`config.mk`:
```
export PLATFORM = ihp-sg13g2
export DESIGN_NAME = pe16_slice_unloader_flat
export DESIGN_NICKNAME = d
export VERILOG_FILES = /design/src/rtl/pe16_slice_unloader_if.sv /design/src/rtl/pe16_slice_unloader.sv /design/src/flat_wrapper.sv
export SDC_FILE = /design/constraint.sdc
export NUM_CORES = 1
export LEC_CHECK = 0
export BUFFER_PORTS_ARGS = -buffer_cell sg13g2_buf_2
export CAP_MARGIN = 20
export CORE_ASPECT_RATIO = 1.1
export CORE_MARGIN = 22
export CORE_UTILIZATION = 45
export DETAILED_ROUTE_END_ITERATION = 12
export SYNTH_ARGS = -nofsm -noshare
export SYNTH_HDL_FRONTEND = slang
export SYNTH_SLANG_ARGS = --single-unit
```
`constraint.sdc`:
```
create_clock -name clk -period 1.55 [get_ports clk]
set_input_delay 0.155 -clock clk [delete_from_list [all_inputs] [get_ports clk]]
set_output_delay 0.155 -clock clk [all_outputs]
set_load 0.005 [all_outputs]
```
`src/rtl/pe16_slice_unloader_if.sv`:
```
// Host-side bundle for pe16_slice_unloader: PE BRAM port A plus the lane-word output stream.
interface pe16_slice_unloader_if #(
    parameter int MAX_WORD_LENGTH = 32,
    parameter int ADDR_W          = 10
);
    // PE BRAM port A
    logic              external;
    logic              wea;
    logic [ADDR_W-1:0] addra;
    logic [15:0]       douta;

    // lane-word stream
    logic                       m_valid;
    logic                       m_ready;
    logic [MAX_WORD_LENGTH-1:0] m_data;
    logic [3:0]                 m_lane;
    logic                       m_last;

    modport master (
        output external, wea, addra, m_valid, m_data, m_lane, m_last,
        input  douta, m_ready
    );

    modport slave (
        input  external, wea, addra, m_valid, m_data, m_lane, m_last,
        output douta, m_ready
    );
endinterface

```
`src/rtl/pe16_slice_unloader.sv`:
```
// Fetches L bit-slice rows from the PE BRAM, transposes them into 16 lane words and streams them out.
// Define SIGNED_UNLOAD_EN to sign-extend bits >= L_eff of each word instead of zero-filling them.

// One lane's word buffer: bit cap_idx is loaded from this lane's douta bit on each captured row.
module pe16_slice_unloader_lane #(
    parameter int W  = 32,
    parameter int IW = $clog2(W)
) (
    input  logic          clk,
    input  logic          reset,
    input  logic          cap_en,
    input  logic [IW-1:0] cap_idx,
    input  logic          din,
    output logic [W-1:0]  word
);
    always_ff @(posedge clk) begin
        if (reset)       word          <= '0;
        else if (cap_en) word[cap_idx] <= din;
    end
endmodule

module pe16_slice_unloader #(
    parameter int MAX_WORD_LENGTH = 32,
    parameter int ADDR_W          = 10,
    parameter int RD_LAT          = 1
) (
    input  logic                 clk,
    input  logic                 reset,
    input  logic                 start,
    input  logic [ADDR_W-1:0]    base_addr,
    input  logic [5:0]           length,
    output logic                 busy,
    output logic                 done,
    pe16_slice_unloader_if.master bus
);
    localparam int LW = $clog2(MAX_WORD_LENGTH + 1);
    localparam int IW = $clog2(MAX_WORD_LENGTH);
    localparam int NUM_LANES = 16;

    typedef enum logic [1:0] {IDLE, FETCH, DRAIN} state_t;

    state_t                 state, state_nxt;
    logic [ADDR_W-1:0]      base_q;
    logic [ADDR_W-1:0]      addr_q;
    logic [LW-1:0]          len_in, len_q, len_m1;
    logic [LW-1:0]          iss_cnt, cap_cnt;
    logic [RD_LAT:0]        vld_pipe;
    logic [3:0]             lane_q;
    logic                   done_q;
    logic                   accept, issue, cap_en, last_cap, beat, fin;
    logic [NUM_LANES-1:0][MAX_WORD_LENGTH-1:0] lane_word;
    logic [MAX_WORD_LENGTH-1:0] mask, word_out;

    always_comb begin
        len_in = (int'(length) > MAX_WORD_LENGTH) ? LW'(MAX_WORD_LENGTH) : LW'(length);
    end

    assign accept   = (state == IDLE) && start;
    // Row 0 goes out on the accepting edge so the pipeline starts without a bubble.
    assign issue    = (accept && (len_in != '0)) || ((state == FETCH) && (iss_cnt < len_q));
    // vld_pipe[RD_LAT] marks the cycle the issued row is present on douta.
    assign cap_en   = (state == FETCH) && vld_pipe[RD_LAT];
    assign len_m1   = len_q - LW'(1);
    assign last_cap = cap_en && (cap_cnt == len_m1);
    assign beat     = (state == DRAIN) && bus.m_ready;
    assign fin      = beat && (lane_q == 4'd15);

    always_ff @(posedge clk) begin
        if (reset) state <= IDLE;
        else       state <= state_nxt;
    end

    always_comb begin
        state_nxt = state;
        case (state)
            IDLE:  if (start) state_nxt = FETCH;
            FETCH: begin
                if (len_q == '0)   state_nxt = IDLE;
                else if (last_cap) state_nxt = DRAIN;
            end
            DRAIN: if (fin) state_nxt = IDLE;
            default: state_nxt = IDLE;
        endcase
    end

    always_ff @(posedge clk) begin
        if (reset) begin
            base_q   <= '0;
            addr_q   <= '0;
            len_q    <= '0;
            iss_cnt  <= '0;
            cap_cnt  <= '0;
            vld_pipe <= '0;
            lane_q   <= '0;
            done_q   <= 1'b0;
        end else begin
            done_q   <= ((state == FETCH) && (len_q == '0)) || fin;
            vld_pipe <= {vld_pipe[RD_LAT-1:0], issue};
            if (accept) begin
                base_q  <= base_addr;
                len_q   <= len_in;
                cap_cnt <= '0;
                lane_q  <= '0;
                iss_cnt <= (len_in != '0) ? LW'(1) : '0;
                if (len_in != '0) addr_q <= base_addr;
            end else if (state == FETCH) begin
                if (issue) begin
                    addr_q  <= base_q + ADDR_W'(iss_cnt);
                    iss_cnt <= iss_cnt + LW'(1);
                end
                if (cap_en) cap_cnt <= cap_cnt + LW'(1);
            end else if (beat) begin
                lane_q <= lane_q + 4'd1;
            end
        end
    end

    for (genvar g = 0; g < NUM_LANES; g++) begin : g_lane
        pe16_slice_unloader_lane #(.W(MAX_WORD_LENGTH), .IW(IW)) u_lane (
            .clk     (clk),
            .reset   (reset),
            .cap_en  (cap_en),
            .cap_idx (cap_cnt[IW-1:0]),
            .din     (bus.douta[g]),
            .word    (lane_word[g])
        );
    end

    // Buffer bits above L_eff may hold rows from an earlier, longer unload; mask them off.
    always_comb begin
        mask = '0;
        for (int b = 0; b < MAX_WORD_LENGTH; b++) mask[b] = (b < int'(len_q));
        word_out = lane_word[lane_q] & mask;
`ifdef SIGNED_UNLOAD_EN
        if ((len_q != '0) && lane_word[lane_q][IW'(len_m1)]) word_out = word_out | ~mask;
`endif
    end

    assign busy         = (state != IDLE);
    assign done         = done_q;
    assign bus.external = busy;
    assign bus.wea      = 1'b0;
    assign bus.addra    = addr_q;
    assign bus.m_valid  = (state == DRAIN);
    assign bus.m_lane   = lane_q;
    assign bus.m_last   = (state == DRAIN) && (lane_q == 4'd15);
    assign bus.m_data   = word_out;
endmodule

```
`src/flat_wrapper.sv`:
```
// flat-port wrapper written by rule: the top's interface ports become plain ports
module pe16_slice_unloader_flat 
#(
    parameter int MAX_WORD_LENGTH = 32,
    parameter int ADDR_W          = 10,
    parameter int RD_LAT          = 1
)
  (clk, reset, start, base_addr, length, busy, done, bus_external, bus_wea, bus_addra, bus_m_valid, bus_m_data, bus_m_lane, bus_m_last, bus_douta, bus_m_ready);
  pe16_slice_unloader_if #(.MAX_WORD_LENGTH(MAX_WORD_LENGTH), .ADDR_W(ADDR_W)) bus_i ();
  input  logic clk;
  input  logic reset;
  input  logic start;
  input  logic [ADDR_W-1:0] base_addr;
  input  logic [5:0] length;
  output logic busy;
  output logic done;
  output wire logic [$bits(bus_i.external)-1:0] bus_external;
  output wire logic [$bits(bus_i.wea)-1:0] bus_wea;
  output wire logic [$bits(bus_i.addra)-1:0] bus_addra;
  output wire logic [$bits(bus_i.m_valid)-1:0] bus_m_valid;
  output wire logic [$bits(bus_i.m_data)-1:0] bus_m_data;
  output wire logic [$bits(bus_i.m_lane)-1:0] bus_m_lane;
  output wire logic [$bits(bus_i.m_last)-1:0] bus_m_last;
  input wire logic [$bits(bus_i.douta)-1:0] bus_douta;
  input wire logic [$bits(bus_i.m_ready)-1:0] bus_m_ready;
  assign bus_external = bus_i.external;
  assign bus_wea = bus_i.wea;
  assign bus_addra = bus_i.addra;
  assign bus_m_valid = bus_i.m_valid;
  assign bus_m_data = bus_i.m_data;
  assign bus_m_lane = bus_i.m_lane;
  assign bus_m_last = bus_i.m_last;
  assign bus_i.douta = bus_douta;
  assign bus_i.m_ready = bus_m_ready;
  pe16_slice_unloader #(.MAX_WORD_LENGTH(MAX_WORD_LENGTH), .ADDR_W(ADDR_W), .RD_LAT(RD_LAT)) u_core (.clk(clk), .reset(reset), .start(start), .base_addr(base_addr), .length(length), .busy(busy), .done(done), .bus(bus_i));
endmodule
```
`ihp-sg13g2_excerpts/config.mk`:
```
# Excerpt of ihp-sg13g2/config.mk
# The design's config.mk overrides what is set with ?=.
export DONT_USE_CELLS += \
sg13g2_lgcp_1 \
sg13g2_sighold \
sg13g2_slgcp_1 \
sg13g2_dfrbp_2
export CORE_MARGIN ?= 17.5
export PLACE_DENSITY ?= 0.65
export MIN_ROUTING_LAYER    ?= Metal2
export MAX_ROUTING_LAYER    ?= Metal5
```
`ihp-sg13g2_excerpts/tech.lef`:
```
# Excerpt of ihp-sg13g2/lef/sg13g2_tech.lef
LAYER Metal2
  TYPE ROUTING ;
  DIRECTION VERTICAL ;
  PITCH 0.48 ;
  WIDTH 0.20 ;
END Metal2
LAYER Metal3
  TYPE ROUTING ;
  DIRECTION HORIZONTAL ;
  PITCH 0.42 ;
  WIDTH 0.20 ;
END Metal3
LAYER Metal4
  TYPE ROUTING ;
  DIRECTION VERTICAL ;
  PITCH 0.48 ;
  WIDTH 0.20 ;
END Metal4
LAYER Metal5
  TYPE ROUTING ;
  DIRECTION HORIZONTAL ;
  PITCH 0.42 ;
  WIDTH 0.20 ;
END Metal5
# Excerpt of ihp-sg13g2/lef/sg13g2_stdcell.lef
SITE CoreSite
  CLASS CORE ;
  SIZE 0.48 BY 3.78 ;
END CoreSite
```
`ihp-sg13g2_excerpts/setRC.tcl`:
```
# Excerpt of ihp-sg13g2/setRC.tcl
# Resistance in kohm and capacitance in pF, per um of wire. Final timing uses extracted values instead.
set_layer_rc -layer Metal2 -resistance 2.53519E-03 -capacitance 1.69121E-04
set_layer_rc -layer Metal3 -resistance 1.54329E-03 -capacitance 1.82832E-04
set_layer_rc -layer Metal4 -resistance 6.31424E-04 -capacitance 1.66454E-04
set_layer_rc -layer Metal5 -resistance 6.84051E-04 -capacitance 8.57431E-05
set_wire_rc -signal -resistance 2.07259E-03 -capacitance 1.73072E-04
set_wire_rc -clock -resistance 2.48603E-03 -capacitance 1.44812E-04
```
`ihp-sg13g2_excerpts/cells.lib`:
```
/* Parts of the Liberty data used for synthesis and timing (excerpt, values as in the source).
   Cells: for some kinds of gate, the type with the most instances after synthesis (run 1). It also
   covers part of the worst setup path after synthesis (run 1). Some of that path's arcs have their
   delay table, with only the index points near the path's slews and loads. Of an arc's conditions,
   only those that set its delay on the path are kept. Everything else is left out. */
/* ihp-sg13g2/lib/sg13g2_stdcell_typ_1p20V_25C.lib */
library (sg13g2_stdcell_typ_1p20V_25C) {
  delay_model : table_lookup;
  capacitive_load_unit (1,pf);
  leakage_power_unit : "1pW";
  time_unit : "1ns";
  voltage_unit : "1V";
  nom_temperature : 25;
  nom_voltage : 1.2;
  operating_conditions (sg13g2_stdcell_typ_1p20V_25C) {
    process : 1;
    temperature : 25;
    voltage : 1.2;
  }
  lu_table_template (TIMING_DELAY_7x7ds1) {
    variable_1 : input_net_transition;
    variable_2 : total_output_net_capacitance;
  }
  cell (sg13g2_a21oi_1) {
    area : 9.072;
    cell_leakage_power : 114.477;
    pin (Y) {
      direction : "output";
      function : "!((A1*A2)+B1)";
    }
    pin (A1) {
      direction : "input";
      capacitance : 0.00301392;
    }
    pin (A2) {
      direction : "input";
      capacitance : 0.00304949;
    }
    pin (B1) {
      direction : "input";
      capacitance : 0.00287829;
    }
  }
  cell (sg13g2_and2_1) {
    area : 9.072;
    pin (X) {
      direction : "output";
      function : "(A*B)";
      timing () {
        related_pin : "B";
        timing_sense : positive_unate;
        timing_type : combinational;
        cell_fall (TIMING_DELAY_7x7ds1) {
          index_1 ("0.0186, 0.0966, 0.174");
          index_2 ("0.001, 0.0234");
          values ( \
            "0.0614448, 0.117965", \
            "0.0973659, 0.155017", \
            "0.120862, 0.179861" \
          );
        }
      }
    }
    pin (A) {
      direction : "input";
      capacitance : 0.00254256;
    }
    pin (B) {
      direction : "input";
      capacitance : 0.00253612;
    }
  }
  cell (sg13g2_buf_2) {
    area : 9.072;
    pin (X) {
      direction : "output";
      function : "A";
      timing () {
        related_pin : "A";
        timing_sense : positive_unate;
        timing_type : combinational;
        cell_rise (TIMING_DELAY_7x7ds1) {
          index_1 ("0.0186, 0.0966, 0.174");
          index_2 ("0.001, 0.0468, 0.078, 0.1296");
          values ( \
            "0.0560683, 0.126202, 0.169967, 0.241918", \
            "0.0935084, 0.164723, 0.20844, 0.280341", \
            "0.117733, 0.190429, 0.234213, 0.306203" \
          );
        }
      }
    }
    pin (A) {
      direction : "input";
      capacitance : 0.00261926;
    }
  }
  cell (sg13g2_dfrbpq_1) {
    area : 48.9888;
    cell_leakage_power : 510.516;
    pin (Q) {
      direction : "output";
      function : "IQ";
      timing () {
        related_pin : "CLK";
        timing_sense : non_unate;
        timing_type : rising_edge;
        cell_rise (TIMING_DELAY_7x7ds1) {
          index_1 ("0.0186, 0.0966");
          index_2 ("0.001, 0.0234");
          values ( \
            "0.156312, 0.221556", \
            "0.193883, 0.259702" \
          );
        }
      }
    }
    pin (CLK) {
      direction : "input";
      capacitance : 0.00276968;
    }
    pin (D) {
      direction : "input";
      capacitance : 0.00141962;
    }
    pin (RESET_B) {
      direction : "input";
      capacitance : 0.00508666;
    }
    ff (IQ,IQN) {
      clear : "RESET_B'";
      clocked_on : "CLK";
      next_state : "D";
    }
  }
  cell (sg13g2_mux4_1) {
    area : 38.1024;
    cell_leakage_power : 464.975;
    pin (X) {
      direction : "output";
      function : "(A0*(!S0*!S1))+(A1*(S0*!S1))+(A2*(!S0*S1))+(A3*(S0*S1))";
      timing () {
        related_pin : "A3";
        timing_sense : positive_unate;
        timing_type : combinational;
        cell_fall (TIMING_DELAY_7x7ds1) {
          index_1 ("0.0186, 0.0966");
          index_2 ("0.001, 0.0234, 0.039");
          values ( \
            "0.171646, 0.252591, 0.292632", \
            "0.202228, 0.283032, 0.323331" \
          );
        }
      }
      timing () {
        related_pin : "S0";
        timing_sense : negative_unate;
        timing_type : combinational;
        when : "(A2 * !A3 * S1)";
        cell_fall (TIMING_DELAY_7x7ds1) {
          index_1 ("0.174, 0.3294");
          index_2 ("0.001, 0.0234");
          values ( \
            "0.259685, 0.3404", \
            "0.296848, 0.377372" \
          );
        }
      }
    }
    pin (A0) {
      direction : "input";
      capacitance : 0.0027824;
    }
    pin (A1) {
      direction : "input";
      capacitance : 0.00275974;
    }
    pin (A2) {
      direction : "input";
      capacitance : 0.00278105;
    }
    pin (A3) {
      direction : "input";
      capacitance : 0.00284281;
    }
    pin (S0) {
      direction : "input";
      capacitance : 0.00824878;
    }
    pin (S1) {
      direction : "input";
      capacitance : 0.00501805;
    }
  }
  cell (sg13g2_nand2_1) {
    area : 7.2576;
    cell_leakage_power : 81.2456;
    pin (Y) {
      direction : "output";
      function : "!(A*B)";
    }
    pin (A) {
      direction : "input";
      capacitance : 0.00288593;
    }
    pin (B) {
      direction : "input";
      capacitance : 0.00297812;
    }
  }
}
```
## Cells and area after synthesis (run 1), for the excerpt's cell types

Instances and area:

| cell | number | area of all instances (um^2) |
|---|---|---|
| nand2_1 | 1094 | 7939.8 |
| a21oi_1 | 566 | 5134.8 |
| dfrbpq_1 | 559 | 27384.7 |
| mux4_1 | 160 | 6096.4 |
| buf_2 | 92 | 834.6 |
| and2_1 | 38 | 344.7 |
| types not in the excerpt (33) | 539 | 5844.1 |
| all cells | 3048 | 53579.1 |

## Slew, load and delay along the worst setup path after synthesis (run 1)

No wires, ideal clock.

- Path type: flip-flop to output port
- Launch clock arrival: 0.0000 ns

Arcs:

| cell | arc | edge in and out | input transition (ns) | fanout | load (pF) | cell delay (ns) |
|---|---|---|---|---|---|---|
| dfrbpq_1 | CLK to Q | rise to rise | 0.0000 | 2 | 0.0077 | 0.1667 |
| buf_2 | A to X | rise to rise | 0.0427 | 7 | 0.0185 | 0.0946 |
| buf_2 | A to X | rise to rise | 0.0498 | 8 | 0.0213 | 0.1023 |
| buf_2 | A to X | rise to rise | 0.0553 | 10 | 0.0983 | 0.2164 |
| mux4_1 | S0 to X | rise to fall | 0.2082 | 1 | 0.0028 | 0.2744 |
| mux4_1 | A3 to X | fall to fall | 0.0406 | 1 | 0.0025 | 0.1856 |
| and2_1 | B to X | fall to fall | 0.0446 | 1 | 0.0050 | 0.0836 |

- Arrival: 1.1236 ns
- Data required time: 1.3950 ns
- Path slack: 0.2714 ns

==> run metrics, run 1 <==
status finished with violations; violated checks fanout limit, setup timing; clk sink count 559; Final ANT Viol Nets 0; CP Buf/Inv Count 4; Max VDD drop 25.07 mV; CP max stage cell mux4_1; final period utilization 107.3%; Non-Filler Instances 3958; initial antenna violation count 0; largest family of logic cells by synthesized area simple AND/OR/NAND/NOR gates; Leak 3682 nW; Tapcell Cnt 0; Via-to-Cell Ratio 5.945; CP required 1.39 ns; complex-gate fraction of the synthesized area 10.53%; Max Root-Sink Buffers 3; Worst Setup End Kind output pin; routed wire length 117500 µm; Ant. Diodes 0; yosys warns 1; GRT Overall Usage 10.01%; simple-gate portion of the synthesized area 18.38%; Clk Latency, worst-skew pair 0.34 ns; Clock Tree Root buf_16; delay-heaviest family, CP multiplexers; hold path depth 3; FF+latch count, synth 559; core area 118100 µm²; H-tree levels 4; residual DRC count 0; Avg WL per Cell 29.69 µm; share of post-route cells with drive strength above 1 10.79%; Post-DP HPWL 87020 µm; post-synthesis mux area share 11.41%; number of DRC markers in iteration 0 1257; CP arrival 1.51 ns; Metal3 routed WL 53230 µm; top cell type by total area after synthesis dfrbpq_1; Setup WS post-layout -0.1138 ns; fin util 55.15%; Hold Vio Cnt, Final 0; synthesized area 53580 µm²; Buffers on Ports 86; vias in the first global route 23696; largest fanout on the critical path 8; Die H 405.9 µm; # placed instances 3818; gr ovfl total 0; Nets 3985; Clock Skew 0.009755 ns; final-layout fill cell count 6328; RD Place Congestion 0.4934; Gate Count Post-Synth 3048; CP Class register to output pin; max_cap viols 0; final slew viol count 0; fmax 601.0 MHz; syn_area_per_cell 17.58 µm²; vias after detailed routing 23530; RSZ-0062 raised after global routing true; Initial Util 45.38%; CP Launch Type register; Routed Metal2 length 60970 µm; largest net degree at the start of global routing 17; routed wl Metal4 3246 µm; max-fanout violation count 1; Hold/Removal Path Class primary input to register; CTS clk-pin slew, worst paths 0.02 ns; xor/xnor share of the synthesized area 0.7586%; # rows 95; R2R depth 8; PwrDens 528.7 nW/µm²; Overall Power 34.43 mW; Seq/Total Area, Yosys 51.11%; WP depth 7; Synth area leaders dfrbpq_1, nand2_1, mux4_1, a21oi_1, buf_4; Syn-to-layout area delta 21.52%; fin crit period 1.664 ns; Die W 373 µm; Yosys cell types 39; highest routed layer Metal5; CTS tree done; cell mode on critical path buf_16; slowest cell delay on critical path 0.24 ns; Top Ports 88; # setup viols final 32; Tightest Pin Transition 0.3763 ns; CTS buffer count 87; Slew headroom 84.99%; Synth top area share 51.11%; Critical Path, Cell by Cell buf_16, buf_16, buf_16, mux4_1, mux4_1, nor2b_2, buf_2; router iterations before antenna repair 5; first-pass GRT wire length 175200 µm; DIE AREA 151400 µm²
tightest hold or removal path, cell delays in order:
cell and delay [ns]:
buf_2 0.11, nand2_1 0.05, a21oi_1 0.05
logic make-up (layout without fill, tap and decap cells):
kind of cell           count (synthesis)  count (layout)
AO/OA/AOI/OAI                        613             613
XOR/XNOR                              28              28
buffers and inverters                386             738
flip-flops                           559             559
multiplexers                         161             161
other                                  2             560
AND/OR/NAND/NOR                     1299            1299
stage by stage:
stage / hold WS (ns) / setup slack (ns) / setup TNS, ns / instance area (µm²)
5_1_grt: 0.00008124 / -0.2509 / -6.183 / 65110
2_1_floorplan: 0.2464 / 0.2714 / 0 / 57630
4_1_cts: 0.00009312 / -0.1869 / -4.712 / 64650
3_5_place_dp: 0.2877 / 0.02201 / 0 / 58870
3_3_place_gp: 0.2817 / 0.05844 / 0 / 58870
6_report: 0.07023 / -0.1138 / -2.214 / 65110
power by group:
group	total [mW]	internal, mW	switching, mW
logic	1.12	0.291	0.825
clock network	13.6	9.08	4.56
registers	19.7	19.6	0.0374
total	34.4	29.0	5.42
per-layer routing:
metal	vias up	global-route usage [%]
Metal3	473	16.46
Metal4	8	0.1392
Metal5	-	0
Metal2	10997	24.18
Metal1	12052	-
cells in the final DEF, fill, tap and decap left out, types with 4 or more instances in the layout:
cell type,netlist,layout
nand2_2,2,7
buf_16,1,126
nand3_1,18,18
inv_2,2,8
and2_2,0,8
inv_1,22,17
xor2_1,11,11
mux4_1,160,160
buf_4,80,31
nor2_2,2,8
buf_1,151,334
buf_2,92,163
tiehi,1,559
a21oi_1,566,556
nand2b_1,9,9
a21o_1,6,6
and4_1,4,4
o21ai_1,28,28
and2_1,38,30
nand3b_1,13,13
nor3_1,12,12
nor2b_1,29,13
nand2_1,1094,1089
dlygate4sd3_1,0,19
buf_8,38,40
xnor2_1,17,17
a21oi_2,1,11
nor2_1,47,41
nand4_1,4,4
or2_1,15,15
dfrbpq_1,559,554
dfrbpq_2,0,5
nor2b_2,1,17
a221oi_1,9,9
flip-flops by register name (all words and copies together), names as in the netlist:
name,flops
u_core.cap_cnt,6
u_core.done,1
u_core.state,2
u_core.bus.addra,10
u_core.bus.m_lane,4
u_core.len_q,6
u_core.iss_cnt,6
u_core.g_lane.u_lane.word,512
u_core.vld_pipe,2
u_core.base_q,10
Yosys cell counts:
library cell / count
nand2_1: 1094
a21oi_1: 566
dfrbpq_1: 559
mux4_1: 160
buf_1: 151
buf_2: 92
buf_4: 80
nor2_1: 47
and2_1: 38
buf_8: 38
nor2b_1: 29
o21ai_1: 28
inv_1: 22
nand3_1: 18
xnor2_1: 17
or2_1: 15
nand3b_1: 13
nor3_1: 12
xor2_1: 11
a221oi_1: 9
nand2b_1: 9
a21o_1: 6
and4_1: 4
nand4_1: 4
a22oi_1: 3
nor4_1: 3
or4_1: 3
inv_2: 2
nand2_2: 2
nor2_2: 2
nor3_2: 2
or3_1: 2
a21oi_2: 1
and3_1: 1
buf_16: 1
mux2_1: 1
nor2b_2: 1
tiehi: 1
tielo: 1
final cells by class:
class	instances	area, µm²	share of cell area (%)
multi-input combinational	2101	22180	34.07
clock inverter	1	5.443	0.008360
tie	560	4064	6.242
clock buffer	97	4400	6.758
inverter	24	145.2	0.2229
sequential	559	27390	42.07
timing repair buffer	616	6922	10.63
worst paths after layout:
kind                                         start                           endpoint  slack [ns]
setup reg to reg                   u_core.state[0]  u_core.g_lane[13].u_lane.word[11]        0.08
hold / removal                        bus_douta[0]    u_core.g_lane[0].u_lane.word[5]        0.07
setup / recovery              u_core.bus.m_lane[0]                     bus_m_data[24]       -0.11
hold reg to reg   u_core.g_lane[5].u_lane.word[25]   u_core.g_lane[5].u_lane.word[25]        0.29
timing repair:
item                                   4_1_cts  5_1_grt
resized for setup                          111       66
setup buffers                               13       12
hold buffers                                19        0
pin swaps                                    3        5
setup endpoints to repair                   37      189
endpoints found under the hold margin       19        0
Power figures use the tool's default switching activity.
==> inputs of run 2 (changes only) <==
- CORE_ASPECT_RATIO: 1.1 -> unset
- GPL_TIMING_DRIVEN: unset -> 0
==> run 2 against run 1 <==
  * The run still ends with fanout limit, setup timing unresolved
  * Critical path type unchanged
  * Register-to-register slack got worse by 0.11 ns
  * Critical path depth increased by 1
  * Worst setup slack got worse by 0.21 ns
  * Clock-buffer cell count unchanged
==> run metrics, run 2 (synthesis results as in run 1) <==
H-tree levels 4; Metal2 Use GR 29.92%; Routed Metal2 length 73370 µm; global route hottest layer Metal2; Biggest register u_core.g_lane.u_lane.word; Nets 4231; gr ovfl total 0; Worst Setup End Kind output pin; Clock Tree Root buf_16; Slew headroom 76.37%; status finished with violations; largest net degree at the start of global routing 17; Buffers on Ports 67; Hold Vio Cnt, Final 0; CP arrival 1.72 ns; residual DRC count 0; clk sink count 559; RD Place Congestion 0.5240; flop-to-flop setup slack -0.03 ns; number of DRC markers in iteration 0 1829; Clock Skew 0.02001 ns; fin util 60.12%; routed wire length 152800 µm; Initial Util 45.20%; max_cap viols 0; Leak 3492 nW; Via-to-Cell Ratio 6.231; max-fanout violation count 1; fin crit period 1.873 ns; Syn-to-layout area delta 33.02%; Tapcell Cnt 0; fmax 533.9 MHz; Tightest Pin Transition 0.5924 ns; share of post-route cells with drive strength above 1 19.39%; final period utilization 120.8%; Hold/Removal Path Class primary input to register; # rows 91; Die H 389.1 µm; initial antenna violation count 1; core area 118500 µm²; vias after detailed routing 26197; hold slack 0.07548 ns; CP Class register to output pin; CP Launch Type register; Ant. Diodes 0; final-layout fill cell count 5937; Final ANT Viol Nets 0; Max VDD drop 11.67 mV; Clk Latency, worst-skew pair 0.35 ns; routed wl Metal4 10250 µm; Setup WS post-layout -0.3229 ns; PwrDens 488.0 nW/µm²; CP required 1.39 ns; router iterations before antenna repair 5; Metal3 routed WL 68570 µm; RSZ-0062 raised after global routing true; hold path depth 4; # setup viols final 44; Metal3 Resource Use GR 20.66%; CTS buffer count 87; vias in the first global route 24768; Top Ports 88; final slew viol count 0; largest fanout on the critical path 7; CTS clk-pin slew, worst paths 0.03 ns; first-pass GRT wire length 210400 µm; Post-DP HPWL 116100 µm; commonest non-fill, non-tap cells in the layout nand2_1, tiehi, dfrbpq_1, a21oi_1, buf_1; DIE AREA 151400 µm²; R2R depth 15; Avg WL per Cell 36.34 µm; number of flip-flops in the largest register 512; Max Root-Sink Buffers 3; Die W 389.1 µm; GRT Overall Usage 12.55%; Metal4 usage 0.4634%; violated checks fanout limit, setup timing; CTS tree done; commonest non-fill, non-tap cell in the layout nand2_1
run 2: path summary, 6_finish.rpt:
check / to / start
worst min register to register: u_core.vld_pipe[1] / u_core.vld_pipe[0]
worst min-delay path: u_core.base_q[8] / base_addr[8]
worst max-delay path: bus_m_data[20] / u_core.bus.m_lane[0]
worst max register to register: u_core.g_lane[6].u_lane.word[4] / u_core.state[0]
run 2: repair_timing:
| action | 4_1_cts | 5_1_grt |
|---|---|---|
| pin swaps | 11 | 99 |
| setup endpoints to repair | 382 | 335 |
| gates resized for setup | 326 | 456 |
| setup buffers | 36 | 159 |
| gates cloned | 0 | 0 |
| hold endpoints to repair | 13 | 4 |
| hold buffers | 13 | 4 |
run 2: critical path, stage by stage (launching register included):
cell and delay, ns:
dfrbpq_2 0.20, buf_16 0.09, buf_16 0.09, buf_16 0.08, buf_16 0.08, mux4_1 0.23
mux4_1 0.30, nor2b_2 0.19, buf_2 0.11
run 2: report_power, final:
part           switching, mW  total [mW]  internal, mW
Clock                   4.68        13.8          9.08
Combinational           1.02        1.37         0.344
Sequential            0.0199        19.6          19.6
Total                   5.73        34.8          29.1
run 2: area by class of cell:
type | count | area, µm² | area share (%)
tie | 560 | 4064 | 5.702
multi-input combinational | 2101 | 23000 | 32.28
buffer | 353 | 5191 | 7.283
clock buffer | 97 | 4400 | 6.173
timing repair buffer | 509 | 7069 | 9.918
inverter | 24 | 147.0 | 0.2062
clock inverter | 1 | 5.443 | 0.007637
sequential | 559 | 27390 | 38.43
run 2: metrics by stage:
stage          setup slack [ns]  setup TNS [ns]  std cells  instance area [µm²]  total power, mW
2_1_floorplan            0.2714               0       3606                57630            20.41
3_3_place_gp            -0.5529          -11.84       3673                58240            20.89
3_5_place_dp             -1.077          -98.22       3904                59910            21.01
4_1_cts                 -0.3382          -9.208       4049                66950            34.63
5_1_grt                 -0.4437          -17.86       4204                71270            35.39
6_report                -0.3229          -7.739       4204                71270            34.78
run 2: routing by layer:
| layer | up-vias | part of all wire [%] |
|---|---|---|
| Metal1 | 12571 | - |
| Metal2 | 12492 | 48 |
| Metal3 | 1090 | 45 |
| Metal4 | 44 | 6.7 |
| Metal5 | - | 0.38 |
==> inputs of run 3 (changes only) <==
- SKIP_CTS_REPAIR_TIMING: unset -> 1
==> run 3 against run 2 <==
  * First-iteration DRC count is 7.4% lower
  * The run still ends with fanout limit, setup timing unresolved
  * Total power hardly changed
  * Maximum frequency is 0.21% higher
  * Final cell count hardly changed
  * Critical endpoint unchanged
  * Critical path type unchanged
  * Worst hold slack worse by 0.0029 ns
  * Largest cell class unchanged
==> run metrics, run 3 (synthesis results as in run 1) <==
Worst Setup End Kind output pin; Non-Filler Instances 4202; Worst R2R End u_core.g_lane[4].u_lane.word[0]; Overall Power 34.81 mW; final period utilization 120.6%; Switching Share 16.49%; # setup viols final 71; commonest non-fill, non-tap cells in the layout nand2_1, tiehi, dfrbpq_1, a21oi_1, buf_1; setup TNS -7.760 ns; CTS tree done; Slew headroom 76.16%; CP arrival 1.71 ns; commonest non-fill, non-tap cell in the layout nand2_1; Post-DP HPWL 116100 µm; Critical Path, Cell by Cell buf_16, buf_16, buf_16, buf_16, mux4_1, mux4_1, nor2b_2, buf_2; Multi-input gate area 22960 µm²; initial antenna violation count 2; P_int 29.07 mW; Tightest Pin Transition 0.5978 ns; Ant. Diodes 0; delay-heaviest family, CP multiplexers; power share of the sequential group 56.4%; Clock Skew 0.01811 ns; Max VDD drop 12.54 mV; Via-to-Cell Ratio 6.194; hold path depth 3; vias in the first global route 24455; CP required 1.39 ns; max-fanout violation count 1; violated checks fanout limit, setup timing; Avg WL per Cell 36.13 µm; cell mode on critical path buf_16; # rows 91; Hold/Removal Path Class primary input to register; RR Startpoint u_core.state[0]; slowest cell delay on critical path 0.30 ns; clk sink count 559; H-tree levels 4; DIE AREA 151400 µm²; first-pass GRT wire length 207100 µm; Clk pwr share 39.6%; status finished with violations; Post-DP Area 59910 µm²; gr ovfl total 0; max_cap viols 0; Nets 4229; fin util 60.11%; Final Cell Area 71260 µm²; Clock Tree Root buf_16; RD Place Congestion 0.5240; CP max stage cell mux4_1; final-layout fill cell count 5908; number of DRC markers in iteration 0 1693; Max Root-Sink Buffers 3; Worst Hold End u_core.g_lane[3].u_lane.word[31]; Leak 3500 nW; number of flip-flops in the largest register 512; router iterations before antenna repair 5; residual DRC count 0; Hold Vio Cnt, Final 0; Syn-to-layout area delta 33.00%; flop-to-flop setup slack -0.04 ns; highest routed layer Metal5; CP Class register to output pin; Top Ports 88; hold_sp bus_douta[3]; routed wl Metal4 8871 µm; share of post-route cells with drive strength above 1 19.23%; Die H 389.1 µm; vias after detailed routing 26027; fmax 535.1 MHz; Metal3 routed WL 68330 µm; Buffers on Ports 67; fin crit period 1.869 ns; largest fanout on the critical path 8; largest net degree at the start of global routing 17; CP Launch Type register; # placed instances 3904; register area 27400 µm²; Final ANT Viol Nets 0; Biggest register u_core.g_lane.u_lane.word; PwrDens 488.5 nW/µm²; RSZ-0062 raised after global routing true; R2R depth 15; core area 118500 µm²; CP Buf/Inv Count 5; final slew viol count 0; CTS buffer count 87; Die W 389.1 µm; Routed Metal2 length 74090 µm; GRT Overall Usage 12.36%; Initial Util 45.20%; Tapcell Cnt 0; routed wire length 151800 µm; Setup WS post-layout -0.3189 ns; Comb pwr share 4.0%; CTS clk-pin slew, worst paths 0.03 ns; Clk Latency, worst-skew pair 0.35 ns; Psw 5.740 mW
## run 3: changes by cell type in the layout (fill, tap and decap cells not counted), moves of 5 or more
cell	change
buf_8	+5
nand2_2	-12
buf_4	-6
buf_1	-5
nand2_1	+12
## run 3: worst max-delay path by stage
stage | startpoint | to | slack (ns) | cells after the start
2_1_floorplan | u_core.bus.m_lane[0] | bus_m_data[0] | 0.27 | 6
6_report | u_core.bus.m_lane[0] | bus_m_data[20] | -0.32 | 8
3_5_place_dp | u_core.bus.m_lane[1] | bus_m_data[7] | -1.08 | 9
5_1_grt | u_core.bus.m_lane[0] | bus_m_data[19] | -0.46 | 8
3_3_place_gp | u_core.bus.m_lane[1] | bus_m_data[16] | -0.55 | 7
4_1_cts | u_core.bus.m_lane[1] | bus_m_data[7] | -1.48 | 9
## run 3: through the flow
| step | setup slack, ns | hold WS [ns] |
|---|---|---|
| 2_1_floorplan | 0.2714 | 0.2464 |
| 3_3_place_gp | -0.5529 | 0.2606 |
| 3_5_place_dp | -1.077 | 0.2564 |
| 4_1_cts | -1.484 | -0.05045 |
| 5_1_grt | -0.4592 | 0.007345 |
| 6_report | -0.3189 | 0.07255 |
## run 3: worst reg2reg max path: cells and delay by family (launching register included)
kind / cells / stage delay [ns]
compound gates: 1 / 0.09
buf+inv: 10 / 0.82
flops: 1 / 0.18
simple gates: 4 / 0.36
## run 3: power groups by stage
stage          Clock [mW]  Sequential [mW]  Combinational [mW]
6_report             13.8             19.6                1.38
2_1_floorplan           0             19.8               0.608
3_3_place_gp            0             19.8                1.09
3_5_place_dp            0             19.8                1.20
4_1_cts              13.7             19.6                1.21
5_1_grt              14.3             19.6                1.49
## run 3: layout make-up
class / instances / area share (%)
repair buffers: 506 / 9.966
clock inverters: 1 / 0.007638
plain buffers: 354 / 7.282
tie cells: 560 / 5.703
flip-flops and latches: 559 / 38.45
multi-input cells: 2101 / 32.21
clock buffers: 97 / 6.174
inverters: 24 / 0.2062
## run 3: layer usage
layer	global-route usage, %	vias up
Metal1	-	12561
Metal2	29.32	12513
Metal3	20.49	927
Metal4	0.3945	26
Metal5	0.07999	-
